## src/rtl/debug_board_loader.sv

```systemverilog
// debug_board_loader: receives a framed, checksummed nibble stream on uio_in
// and presents a complete connect-four position for one-cycle loading.
module debug_board_loader #(
  parameter int unsigned ROWS = 8,
  parameter int unsigned COLS = 8
) (
  input  logic                     clk,
  input  logic                     rst,
  input  logic                     e_debug,
  input  logic [7:0]               uio_in,
  output logic [7:0]               uio_out,
  output logic [7:0]               uio_oe,
  output logic                     load_valid,
  output logic [ROWS*COLS*2-1:0]   board_load,
  output logic [2:0]               col_load,
  output logic                     player_load
);

  localparam int unsigned CELLS  = ROWS * COLS;
  localparam int unsigned BOARD_W = CELLS * 2;
  localparam int unsigned N_NIB  = CELLS / 2;
  localparam int unsigned K_W    = (N_NIB > 1) ? $clog2(N_NIB) : 1;
  localparam int unsigned COL_W  = 3;
  localparam int unsigned PIN_W  = 6;

  typedef enum logic [2:0] {
    S_IDLE  = 3'd0,
    S_BOARD = 3'd1,
    S_META  = 3'd2,
    S_SUM   = 3'd3,
    S_LOAD  = 3'd4
  } state_t;

  state_t state, state_nx;

  logic [PIN_W-1:0]   sync1, sync2;
  logic               strb_d;
  logic [K_W-1:0]     k;
  logic [BOARD_W-1:0] stage;
  logic [COL_W-1:0]   stage_col;
  logic               stage_player;
  logic [3:0]         csum;
  logic               bad;
  logic               ack;
  logic               err;

  logic               rise_c, cap_c, sof_c, last_c, sum_ok_c;
  logic [3:0]         nib_c;
  logic               restart_c, store_c, meta_c, ack_c, fail_c, load_c;
  logic               unused_pins_c;

  // Pins 7:6 carry nothing for this block.
  assign unused_pins_c = ^uio_in[7:6];

  // A nibble carrying the reserved cell code 11 poisons the frame.
  function automatic logic nib_bad(input logic [3:0] n);
    return (n[1:0] == 2'b11) || (n[3:2] == 2'b11);
  endfunction

  // Two-flop synchronizer plus strobe history for rising-edge detection.
  always_ff @(posedge clk or posedge rst) begin
    if (rst) begin
      sync1  <= '0;
      sync2  <= '0;
      strb_d <= 1'b0;
    end else begin
      sync1  <= uio_in[PIN_W-1:0];
      sync2  <= sync1;
      strb_d <= sync2[4];
    end
  end

  assign rise_c   = sync2[4] & ~strb_d;
  assign cap_c    = e_debug & rise_c;
  assign nib_c    = sync2[3:0];
  assign sof_c    = sync2[5];
  assign last_c   = (k == K_W'(N_NIB - 1));
  assign sum_ok_c = (nib_c == csum) && !bad && (32'(stage_col) < COLS);

  // Frame state register.
  always_ff @(posedge clk or posedge rst) begin
    if (rst) begin
      state <= S_IDLE;
    end else begin
      state <= state_nx;
    end
  end

  // Next-state and datapath strobes; sof always restarts a frame.
  always_comb begin
    state_nx  = state;
    restart_c = 1'b0;
    store_c   = 1'b0;
    meta_c    = 1'b0;
    ack_c     = 1'b0;
    fail_c    = 1'b0;
    load_c    = 1'b0;
    if (!e_debug) begin
      state_nx = S_IDLE;
    end else begin
      if (state == S_LOAD) begin
        state_nx = S_IDLE;
      end
      if (cap_c && sof_c) begin
        restart_c = 1'b1;
        ack_c     = 1'b1;
        state_nx  = (N_NIB == 1) ? S_META : S_BOARD;
      end else if (cap_c) begin
        case (state)
          S_BOARD: begin
            store_c = 1'b1;
            ack_c   = 1'b1;
            if (last_c) begin
              state_nx = S_META;
            end
          end
          S_META: begin
            meta_c   = 1'b1;
            ack_c    = 1'b1;
            state_nx = S_SUM;
          end
          S_SUM: begin
            ack_c = 1'b1;
            if (sum_ok_c) begin
              load_c   = 1'b1;
              state_nx = S_LOAD;
            end else begin
              fail_c   = 1'b1;
              state_nx = S_IDLE;
            end
          end
          default: ;
        endcase
      end
    end
  end

  // Staging, checksum, handshake flags and the loaded outputs.
  always_ff @(posedge clk or posedge rst) begin
    if (rst) begin
      k            <= '0;
      stage        <= '0;
      stage_col    <= '0;
      stage_player <= 1'b0;
      csum         <= '0;
      bad          <= 1'b0;
      ack          <= 1'b0;
      err          <= 1'b0;
      load_valid   <= 1'b0;
      board_load   <= '0;
      col_load     <= '0;
      player_load  <= 1'b0;
      uio_oe       <= '0;
    end else begin
      uio_oe     <= e_debug ? 8'hC0 : 8'h00;
      load_valid <= load_c;
      if (ack_c) begin
        ack <= ~ack;
      end
      if (restart_c) begin
        stage[3:0] <= nib_c;
        k          <= K_W'(1);
        csum       <= nib_c;
        bad        <= nib_bad(nib_c);
        err        <= 1'b0;
      end else if (store_c) begin
        stage[{k, 2'b00} +: 4] <= nib_c;
        k                      <= k + K_W'(1);
        csum                   <= csum ^ nib_c;
        bad                    <= bad | nib_bad(nib_c);
      end
      if (meta_c) begin
        stage_col    <= nib_c[2:0];
        stage_player <= nib_c[3];
        csum         <= csum ^ nib_c;
      end
      if (fail_c) begin
        err <= 1'b1;
      end
      if (load_c) begin
        board_load  <= stage;
        col_load    <= stage_col;
        player_load <= stage_player;
      end
      if (!e_debug) begin
        k <= '0;
      end
    end
  end

  assign uio_out = {err, ack, 6'b00_0000};

endmodule
```

## config.mk

```make
export PLATFORM = asap7
export DESIGN_NAME = debug_board_loader
export DESIGN_NICKNAME = d
export VERILOG_FILES = /design/src/rtl/debug_board_loader.sv
export SDC_FILE = /design/constraint.sdc
export NUM_CORES = 1
export LEC_CHECK = 0
export ABC_AREA = 1
export BUFFER_PORTS_ARGS = -buffer_cell BUFx2_ASAP7_75t_R
export CELL_PAD_IN_SITES_DETAIL_PLACEMENT = 1
export CELL_PAD_IN_SITES_GLOBAL_PLACEMENT = 1
export CORE_UTILIZATION = 35
export CORNER = WC
export DETAILED_ROUTE_END_ITERATION = 10
export PLACE_DENSITY = 0.75
export SLEW_MARGIN = 10
export SYNTH_ARGS = -nofsm -noshare
export SYNTH_HDL_FRONTEND = slang
export SYNTH_SLANG_ARGS = --single-unit
```

## constraint.sdc

```tcl
# times in ps, capacitances in fF
create_clock -name clk -period 1370 [get_ports clk]
set_input_delay 68.5 -clock clk [delete_from_list [all_inputs] [get_ports clk]]
set_output_delay 68.5 -clock clk [all_outputs]
set_load 5 [all_outputs]
```

After elaboration in Yosys (flattened, before gate mapping)
Index checks and enable logic that the tools add are counted.

Output and inout port bits: 149. Word-level logic and storage cells: 92. Register bits after elaboration: 301.

Add/sub/neg operators: 2. Eq/ne operators: 9. Reductions and logical operators: 9. Shifts and indexed selects: 2. Muxes and demuxes: 45. Bitwise gates (word level): 7.

Operators by type and width (count): $bwmux W128 (1); $shift A4 B9 Y128 const A (1); $shiftx A4 B9 Y128 (1); $mux W1 (28); $mux W4 (5); $mux W3 (6); $mux W5 (3); $neg A7 Y9 (1); $pmux W3 S3 (1); $mux W8 (1); $eq A3 B2 Y1 const B (2); $add A5 B1 Y5 const B (1); $eq A5 B5 Y1 const B (1); $eq A2 B2 Y1 const B (2); $eq A4 B4 Y1 (1); $reduce_bool A2 Y1 (2); $xor A4 B4 Y4 (1); $eq A3 B1 Y1 const B (1); $eq A3 B3 Y1 const B (1); $ne A3 B1 Y1 const B (1); $not A1 Y1 (3); $reduce_bool A3 Y1 (1); $reduce_or A3 Y1 (1); $and A1 B1 Y1 (2); 5 further kinds (6).

Logic depth before layout (Yosys ltp)
Gate-level depths: netlist of run 1.

Depth after elaboration: 9. Depth in mapped cells: 11. Depth with buffers taken out: 10.

Least setup slack after synthesis of run 1
OpenSTA, ideal clock, no wires.

Path type: reg2reg. Start point: reg k[2]. End point: reg stage[44]. Stages on the path, launching flop included: 9. Period minus slack after synthesis: 492.0 ps. Arrival time: 455.6 ps. Library setup time: 36.4 ps. Setup slack: 878.0 ps. Buffers on the path: 1. Cells stage by stage: DFFASRHQNx1 NAND3x2 OAI21x1 NAND2x2 NOR2x2 NAND2x2 BUFx6f OAI21x1 NAND2x2.

Cells in the longest elaborated chain, start to end: 3. Elaborated cells between the ends (all ways): 4. Those cells by class: add/sub: 1; shift: 2; mux: 1.

Ends and longest elaborated chain: start, declared (RTL line 38) `logic [K_W-1:0] k;`; start signal, assigned (RTL line 168) `k <= k + K_W'(1);`; $neg A7 Y9 (*) (RTL line 167) `stage[{k, 2'b00} +: 4] <= nib_c;`; $shiftx A4 B9 Y128 / $shift A4 B9 Y128 (equally long branches) (RTL line 167); $bwmux W128 (*) (RTL line 167); end signal, assigned by index (RTL line 167); end, declared (RTL line 39) `logic [BOARD_W-1:0] stage;`.

Mark *: on every way between the ends. The rest lies on a longest branch, timed or not. A chain may end at the register's enable or synchronous reset.

Worst setup path after layout of run 1
Start point: reg k[3]. End point: reg stage[99].

The elaborated chain is that of the path after synthesis.

==> results.json, run 1 <==
{
  "synthCells": 1456,
  "cp_slowest_cell": "DFFASRHQNx1",
  "ir_drop_v": 0.000644,
  "grt_use_m2": 0.209,
  "path_cells": "BUFx2 > INVx1 > OAI21x1 > NOR2x2 > INVx2 > NOR2x1 > OAI22x1",
  "ant_nets": 0,
  "tritoncts": "done",
  "skew_ps": 12.5,
  "setup_viol": 0,
  "cts_hold_buffers": 21,
  "busiest_layer": "M2",
  "cts-root-buf": "BUFx8",
  "clock_latency_ps": 126,
  "cts_buffer_depth": 3,
  "rr_startpoint": "k[3]",
  "finish.utilization": 0.406,
  "endpoint_kind": "register",
  "maxCapViolCount": 0,
  "timing.final.ws_setup_ps": 578,
  "row_count": 91,
  "power_leakage_nw": 2580,
  "critPathLaunch": "k[3]",
  "vias_per_cell": 6.90,
  "dieArea_um2": 713,
  "cts-resized-gates": 0,
  "ioPinCount": 160,
  "tightest_slew_ps": 273,
  "die_y_um": 26.7,
  "grt_pass1_vias": 13500,
  "drive_above_1_share": 0.224,
  "grt_use_total": 0.0842,
  "h-tree-depth": 1,
  "max_stage_delay_ps": 147,
  "portBuffers": 145,
  "num-fill-cells": 3555,
  "crit_path_start_kind": "register",
  "reg2reg_slack_ps": 578,
  "syn_avg_cell_area_um2": 0.147,
  "cp_num_buf_inv": 3,
  "gp_congestion": 0.584,
  "outcome": "finished clean",
  "hold_viol": 0,
  "routed_wl_mm": 5.02,
  "p_per_area_nw_per_um2": 1440,
  "synth_compound_area_frac": 0.159,
  "power.total_mw": 0.354,
  "timing.hold.ws_ps": 3.25,
  "slew_violations": 0,
  "max_freq_mhz": 1260,
  "grt_overflow": 0,
  "critical_path_required_ps": 1456,
  "criticalPathCategory": "reg -> reg",
  "grt_setup_unrepaired": "no",
  "initial_core_util": 0.353,
  "nNetsFinal": 1876,
  "crit_fanout": 18,
  "worst-path-stages": 7,
  "drtPass1Iterations": 4,
  "coreArea_um2": 605,
  "synth_comb_area_leader": "simple AND/OR/NAND/NOR gates",
  "grt_max_degree": 94,
  "critPathCapture": "stage[99]",
  "drc": 0,
  "post_drt_wl_per_cell_um": 2.44,
  "synth_adder_area_share": 0,
  "pre_cts_ws_ps": 585,
  "drtIter0Drc": 313,
  "synth_simple_gate_area_frac": 0.231,
  "dp_hpwl_mm": 3.49,
  "r2r_end": "stage[99]",
  "antenna_cells": 0,
  "cp_top_family": "buffers and inverters",
  "grt_pass1_wl_mm": 7.73,
  "min_path_type": "in -> async",
  "gr-usage-m4": 0.0171,
  "die_w_um": 26.7,
  "synth_seq_area_share": 0.522,
  "cts.sinks": 294,
  "use_m3": 0.171,
  "synth_xor_xnor_area_share": 0.00533,
  "finalCritPeriodShare": 0.578,
  "slew_headroom": 0.147,
  "critPathArrivalTime_ps": 878,
  "r2r_cells": 7,
  "netlist_area_um2": 213,
  "ys_ff_latch": 294,
  "via_count": 14200,
  "yosysUniqueCellTypes": 34,
  "clk_pin_slew_ps": 23,
  "post-cts-setup-buffers": 0,
  "yosys_warnings": 1,
  "cts-buffers-inserted": 18,
  "syn2layout_area_growth_pct": 15.0,
  "tns_ps": 0,
  "period_needed_ps": 792
}
worst min-delay path by stage:
stage                   start        endpoint  slack (ps)  depth (start not counted)
finish                    rst  board_load[48]           3                          3
global route          e_debug        state[0]           3                          4
CTS                   e_debug        state[0]           3                          4
detailed placement   sync1[4]        sync2[4]          68                          1
global placement     sync1[0]        sync2[0]          68                          1
floorplan           uio_in[0]        sync1[0]          50                          0
area by class of cell:
| cell class | instances | area, um^2 | area share |
|---|---|---|---|
| clock inverter | 1 | 0.0729 | 0.000297 |
| tap | 182 | 5.31 | 0.0216 |
| clock buffer | 28 | 6.98 | 0.0285 |
| inverter | 219 | 9.87 | 0.0402 |
| multi-input combinational | 842 | 84.4 | 0.344 |
| timing repair buffer | 184 | 14.0 | 0.0569 |
| tie | 306 | 13.4 | 0.0545 |
| sequential | 294 | 111 | 0.454 |
through the flow:
step | instances | area, um^2
after CTS | 2055 | 245
after detailed placement | 2005 | 237
final | 2056 | 245
after global routing | 2056 | 245
after floorplan | 1760 | 227
after global placement | 2005 | 237
synth_stat cells (all sizes together):
cell type  count  area [um^2]
DFFASRHQN    294          111
TIEHI          1       0.0437
OA21         147         15.0
NAND3         19         3.18
OR2            1       0.0875
OAI21         86         10.0
NAND2        124         11.8
AOI21          8        0.933
NOR2         184         16.7
AND3         144         12.6
OAI22         28         4.08
TIELO          1       0.0437
AO22           1        0.131
INV          219         9.70
OR4            5        0.510
AND4           1        0.102
AND2          16         1.52
AOI22          1        0.146
AO21          39         3.41
AOI211         1        0.175
XOR2           4        0.642
XNOR2          3        0.496
NOR3           3        0.481
BUF           99         7.81
OR3           27         2.36
tightest hold or removal path, stage by stage:
cell   delay (ps)
BUFx2          23
BUFx2          33
INVx6          48
cells by family (layout without fill, tap and decap cells):
| family | Yosys count | in the layout |
|---|---|---|
| xor gates and xnor gates | 7 | 7 |
| buffers and inverters | 318 | 432 |
| AOI/OAI and AO/OA | 311 | 311 |
| and+or+nand+nor | 524 | 524 |
| DFF | 294 | 294 |
| other | 2 | 306 |
power breakdown:
| part | internal (mW) | switching [mW] | total, mW | leakage (nW) |
|---|---|---|---|---|
| sequential | 0.167 | 0.00228 | 0.170 | 847 |
| clock | 0.0826 | 0.0681 | 0.151 | 149 |
| combinational | 0.00689 | 0.0251 | 0.0336 | 1590 |
| total | 0.256 | 0.0955 | 0.354 | 2580 |
routing by layer:
metal  share of wire  vias up  wire length [um]
M7                 0        -                 0
M6                 0        0                 0
M5             0.026        0               130
M4             0.082      119               409
M3              0.49      757              2480
M2              0.40     8204              2000
M1                 -     5111                 -
registers in the layout, summed over array words and instances, names as in the netlist:
signal	cells
load_valid	1
uio_oe	1
stage	128
sync2	6
col_load	3
state	3
bad	1
ack	1
stage_player	1
csum	4
board_load	128
strb_d	1
player_load	1
k	5
err	1
sync1	6
stage_col	3
cell usage in the layout, fill, tap and decap left out, types with 2 or more instances in the layout:
cell type    netlist  final
AND2x2            14     14
AND2x4             2      2
AND3x1           144    144
AO21x1            39     39
AOI21x1            8      8
BUFx10             0      2
BUFx16f            0     17
BUFx2             80    180
BUFx5              0      3
BUFx6f             5      2
BUFx8              0      7
DFFASRHQNx1      294    294
INVx1            211    210
INVx2              8      6
INVx6              0      2
NAND2x1          107    107
NAND2x2           17     17
NAND3x1           18     18
NOR2x1           174    174
NOR2x2            10     10
NOR3x1             3      3
OA21x2           147    147
OAI21x1           86     86
OAI22x1           28     28
OR3x1             27     27
OR4x1              5      5
TIEHIx1            1    294
TIELOx1            1     12
XNOR2x2            2      2
XOR2x2             4      4
No activity file was read; power rests on OpenSTA's default activity.
==> inputs of run 2 (changes only) <==
--- a/config.mk
+++ b/config.mk
@@ -5,7 +5,7 @@
 export SDC_FILE = /design/constraint.sdc
 export NUM_CORES = 1
 export LEC_CHECK = 0
-export ABC_AREA = 1
+export ABC_AREA = 0
 export BUFFER_PORTS_ARGS = -buffer_cell BUFx2_ASAP7_75t_R
 export CELL_PAD_IN_SITES_DETAIL_PLACEMENT = 1
 export CELL_PAD_IN_SITES_GLOBAL_PLACEMENT = 1
==> constraint.sdc (replaced) <==
# times in ps, capacitances in fF
create_clock -name clk -period 660 [get_ports clk]
set_input_delay 33 -clock clk [delete_from_list [all_inputs] [get_ports clk]]
set_output_delay 33 -clock clk [all_outputs]
set_load 5 [all_outputs]
==> run 2 against run 1 <==
Worst setup slack worse by 480 ps. Critical endpoint is now board_load[72]. Flip-flop and latch count did not move. Non-clock buffer count increased by 21. Core utilization rose by 0.68 points. Combinational power rose by 47%. Critical path type unchanged. Clock skew grew 0.11 ps. Highest routed layer is now M6. Area after synthesis down 8.6%. Worst hold slack better by 8.3 ps. Fmax grew 40%. Via count down 11%. Final cell count down 8.9%.
==> results.json, run 2 <==
{
  "max_freq_mhz": 1760,
  "period_needed_ps": 567,
  "grt_use_total": 0.0790,
  "die_w_um": 25.6,
  "finalCritPeriodShare": 0.859,
  "h-tree-depth": 1,
  "tns_ps": 0,
  "drive_above_1_share": 0.300,
  "crit_path_start_kind": "register",
  "reg_top3": "board_load (128), stage (128)",
  "coreArea_um2": 553,
  "multi_input_area_um2": 67.2,
  "cp_slowest_cell": "DFFASRHQNx1",
  "initial_core_util": 0.353,
  "row_count": 87,
  "synthCells": 1258,
  "tritoncts": "done",
  "clock_latency_ps": 126,
  "syn_avg_cell_area_um2": 0.155,
  "drc": 0,
  "grt_use_m2": 0.185,
  "gp_congestion": 0.573,
  "grt_pass1_wl_mm": 6.60,
  "cts-buffers-inserted": 18,
  "min_path_type": "in -> async",
  "p_per_area_nw_per_um2": 2950,
  "cts.sinks": 294,
  "grt_pass1_vias": 11800,
  "ys_top_cells_by_area": "DFFASRHQNx1, OA21x2, NAND2x1, INVx1, BUFx2",
  "path_cells": "INVx1 > AND5x2 > AND3x4 > BUFx5 > OA21x2",
  "grt_max_degree": 69,
  "vias_per_cell": 6.72,
  "synthFlopType": "DFFASRHQNx1",
  "fin_area_um2": 228,
  "layout_common_cells": "DFFASRHQNx1, TIEHIx1, NAND2x1",
  "regArea_um2": 111,
  "netlist_area_um2": 195,
  "routed_wl_mm": 4.31,
  "yosys_warnings": 1,
  "r2r_cells": 5,
  "critPathLaunch": "state[1]",
  "max_stage_delay_ps": 131,
  "reg2reg_slack_ps": 93,
  "crit_fanout": 38,
  "dpl.cell_count": 1811,
  "maxCapViolCount": 0,
  "synth_top_area_share": 0.571,
  "tightest_slew_ps": 274,
  "syn2layout_area_growth_pct": 16.9,
  "via_count": 12600,
  "synth_async_sr_flop_share": 1.00,
  "post_drt_wl_per_cell_um": 2.30,
  "setup_viol": 0,
  "synth.cells.most_frequent": "DFFASRHQNx1, NAND2x1, OA21x2",
  "use_m3": 0.166,
  "antenna_cells": 0,
  "clk_pin_slew_ps": 24,
  "busiest_layer": "M2",
  "ioPinCount": 160,
  "timing.hold.ws_ps": 11.6,
  "slew_violations": 0,
  "hold_viol": 0,
  "skew_ps": 12.6,
  "cts-root-buf": "BUFx8",
  "criticalPathCategory": "reg -> reg",
  "grt_overflow": 0,
  "slew_headroom": 0.145,
  "post-cts-setup-buffers": 0,
  "critical_path_required_ps": 747,
  "critPathArrivalTime_ps": 654,
  "ir_drop_v": 0.00133,
  "nNetsFinal": 1699,
  "final_cells": 1873,
  "num-fill-cells": 3302,
  "synth_most_common_cell": "DFFASRHQNx1",
  "portBuffers": 145,
  "dp_hpwl_mm": 3.04,
  "yosysUniqueCellTypes": 34,
  "endpoint_kind": "register",
  "cts_buffer_depth": 3,
  "finish.utilization": 0.412,
  "dieArea_um2": 656,
  "synth_seq_area_share": 0.571,
  "drtPass1Iterations": 4,
  "die_y_um": 25.6,
  "placed_cell_area_um2": 218,
  "gr-usage-m4": 0.0172,
  "ant_nets": 0,
  "grt_setup_unrepaired": "no",
  "outcome": "finished clean",
  "drtIter0Drc": 341,
  "rr_startpoint": "state[1]",
  "power_leakage_nw": 2490,
  "yosysTopAreaCell": "DFFASRHQNx1",
  "ys_ff_latch": 294
}
## run 2: cell count changes in the layout (fill, tap and decap cells not counted), moves of 17 or more
cell     change
NAND2x2     -17
OAI21x1     -74
AND3x1     -120
INVx1       -32
OAI22x1     -22
NAND2x1    +132
OR4x1       +17
OA21x2      +84
NOR2x1     -149
NAND3x1     -17
## run 2: cell type report
type / count / share of cell area
Sequential cell: 294 / 0.489
Multi-Input combinational cell: 682 / 0.294
Timing Repair Buffer: 205 / 0.0676
Tie cell: 306 / 0.0587
Inverter: 181 / 0.0355
Clock buffer: 30 / 0.0325
Tap cell: 174 / 0.0222
Clock inverter: 1 / 0.000384
## run 2: critical path, delay by kind of cell, from the launching register on
| kind | cells | cell delay [ps] |
|---|---|---|
| AO/OA/AOI/OAI | 1 | 44 |
| buffers and inverters | 2 | 143 |
| flip-flops | 1 | 131 |
| AND/OR/NAND/NOR | 2 | 191 |
## run 2: final timing paths
kind                                  end
min                        board_load[60]
min in group clk                 sync1[1]
max in group asynchronous   board_load[3]
max reg2reg                board_load[72]
max                        board_load[72]
min reg2reg                      sync2[3]
## run 2: timing repair
item,in CTS,in global routing
hold endpoints to repair,87,0
setup endpoints to repair,0,0
hold buffers,31,0
## run 2: power by group
group	switching, mW	internal [mW]	total, mW	leakage [nW]
registers	0.00433	0.295	0.300	705
clock network	0.142	0.182	0.324	158
logic	0.0345	0.0134	0.0495	1630
## run 2: per-layer routing
layer	part of all wire	wire [um]
M2	0.38	1650
M3	0.50	2170
M4	0.083	359
M5	0.030	131
M6	0.00070	3
M7	0	0
## run 2: per-stage QoR
step	setup WS, ps	total power [mW]
finish	93.1	0.674
global route	80.0	0.695
CTS	98.4	0.679
detailed placement	109	0.353
global placement	118	0.353
floorplan	167	0.348
## run 2: cells by family after synthesis
family | after synthesis | share of synthesized area
simple gates | 379 | 0.181
other cells | 2 | 0.000448
flops | 294 | 0.571
xor+xnor | 12 | 0.00987
compound gates | 291 | 0.154
buf+inv | 280 | 0.0839
==> inputs of run 3 (changes only) <==
--- a/config.mk
+++ b/config.mk
@@ -5,7 +5,7 @@
 export SDC_FILE = /design/constraint.sdc
 export NUM_CORES = 1
 export LEC_CHECK = 0
-export ABC_AREA = 0
+export ABC_AREA = 1
 export BUFFER_PORTS_ARGS = -buffer_cell BUFx2_ASAP7_75t_R
 export CELL_PAD_IN_SITES_DETAIL_PLACEMENT = 1
 export CELL_PAD_IN_SITES_GLOBAL_PLACEMENT = 1
==> run 3 against run 2 <==
Power rose by 12%. Routed wire length up 16%. Final area rose by 9.0%. First-iteration DRC count grew 5.6%. Flip-flop and latch count did not move. Register-to-register slack got worse by 48 ps. Fmax shrank 7.7%. Final cell count increased by 11%. Die area is 8.7% higher. Worst hold slack worse by 5.3 ps. Combinational power increased by 44%.
==> results.json, run 3 (same netlist as run 1, synthesis figures left out) <==
{
  "power_leakage_nw": 2650,
  "path_cells": "INVx1 > OAI21x1 > NOR2x2 > INVx2 > BUFx2 > OAI22x1",
  "switching_power_mw": 0.208,
  "p_per_area_nw_per_um2": 3030,
  "power.total_mw": 0.753,
  "cts_buffer_depth": 3,
  "critPathArrivalTime_ps": 723,
  "grt_pass1_vias": 13600,
  "ir_drop_v": 0.00167,
  "reg2reg_slack_ps": 46,
  "dieArea_um2": 713,
  "max_freq_mhz": 1630,
  "slew_violations": 0,
  "cts-buffers-inserted": 19,
  "drive_above_1_share": 0.236,
  "slew_headroom": 0.210,
  "die_w_um": 26.7,
  "pre_cts_ws_ps": 61.2,
  "min_path_type": "in -> async",
  "routed_wl_mm": 5.02,
  "setup_viol": 0,
  "gp_congestion": 0.570,
  "crit_path_start_kind": "register",
  "ioPinCount": 160,
  "dp_hpwl_mm": 3.55,
  "reg_top3": "board_load (128), stage (128)",
  "finish.utilization": 0.411,
  "regArea_um2": 111,
  "multi_input_area_um2": 84.4,
  "clock_latency_ps": 125,
  "finalCritPeriodShare": 0.931,
  "antenna_cells": 0,
  "comb_power_share": 0.095,
  "timing.final.ws_setup_ps": 45.6,
  "critical_path_required_ps": 768,
  "cp_num_buf_inv": 3,
  "via_count": 14400,
  "post-cts-setup-buffers": 0,
  "ant_nets": 0,
  "cts.sinks": 294,
  "nNetsFinal": 1903,
  "drtIter0Drc": 360,
  "grt_pass1_wl_mm": 7.75,
  "p_seq_frac": 0.466,
  "grt_use_total": 0.0841,
  "die_y_um": 26.7,
  "cp_slowest_cell": "DFFASRHQNx1",
  "grt_max_degree": 86,
  "rr_startpoint": "k[3]",
  "outcome": "finished clean",
  "vias_per_cell": 6.90,
  "grt_overflow": 0,
  "criticalPathCategory": "reg -> reg",
  "syn2layout_area_growth_pct": 16.5,
  "skew_ps": 11.9,
  "cp_top_family": "buffers and inverters",
  "hold_viol": 0,
  "drtPass1Iterations": 4,
  "initial_core_util": 0.353,
  "num-fill-cells": 3668,
  "tritoncts": "done",
  "cts-root-buf": "BUFx8",
  "cts_hold_buffers": 31,
  "r2r_end": "stage[97]",
  "layout_common_cells": "DFFASRHQNx1, TIEHIx1, INVx1",
  "worst-path-stages": 6,
  "coreArea_um2": 605,
  "fin_area_um2": 249,
  "endpoint_kind": "register",
  "period_needed_ps": 614,
  "max_stage_delay_ps": 125,
  "h-tree-depth": 1,
  "tightest_slew_ps": 253,
  "crit_fanout": 18,
  "placed_cell_area_um2": 238,
  "internal-power_mw": 0.542,
  "maxCapViolCount": 0,
  "r2r_cells": 6,
  "row_count": 91,
  "grt_setup_unrepaired": "no",
  "post_drt_wl_per_cell_um": 2.40,
  "clk_pin_slew_ps": 24,
  "p_clk_frac": 0.440,
  "drc": 0,
  "switching_share": 0.276,
  "tns_ps": 0,
  "portBuffers": 145
}
## run 3: metrics by stage
| stage | std cells | hold WS (ps) |
|---|---|---|
| global route | 2086 | 1.04 |
| finish | 2086 | 6.25 |
| CTS | 2086 | 1.38 |
| floorplan | 1760 | 14.1 |
| global placement | 2022 | 40.2 |
| detailed placement | 2022 | 40.0 |
## run 3: area by class of cell
| class | instances | share of cell area |
|---|---|---|
| clock buffer | 27 | 0.0284 |
| inverter | 219 | 0.0400 |
| timing repair buffer | 210 | 0.0650 |
| clock inverter | 6 | 0.00346 |
| tap | 182 | 0.0214 |
| tie | 306 | 0.0538 |
| multi-input combinational | 842 | 0.340 |
| sequential | 294 | 0.448 |
## run 3: power by group through the flow
stage	combinational, mW	sequential (mW)	clock [mW]
2_1_floorplan	0.0609	0.360	0
3_3_place_gp	0.0678	0.358	0
3_5_place_dp	0.0686	0.358	0
4_1_cts	0.0713	0.351	0.336
5_1_grt	0.0760	0.351	0.348
6_report	0.0715	0.351	0.331
## run 3: worst register-to-register path, delay by kind of cell (launching register included)
| kind | cells | stage delay [ps] |
|---|---|---|
| compound gates | 2 | 136 |
| buf+inv | 3 | 228 |
| flops | 1 | 125 |
| simple gates | 1 | 111 |
## run 3: worst max path at each step
stage / from / endpoint / slack (ps)
2_1_floorplan: rst / ack / 167
3_3_place_gp: k[2] / stage[42] / 76
3_5_place_dp: k[2] / stage[42] / 61
4_1_cts: k[3] / stage[97] / 55
5_1_grt: k[2] / stage[40] / 33
6_report: k[3] / stage[97] / 46
## run 3: routing by layer
| metal | wire, um | vias to the layer above | GRT usage |
|---|---|---|---|
| M7 | 0 | - | 0 |
| M6 | 0 | 0 | 0 |
| M5 | 104 | 0 | 0.0124 |
| M4 | 385 | 106 | 0.0146 |
| M3 | 2490 | 731 | 0.173 |
| M2 | 2040 | 8397 | 0.210 |
| M1 | - | 5168 | - |
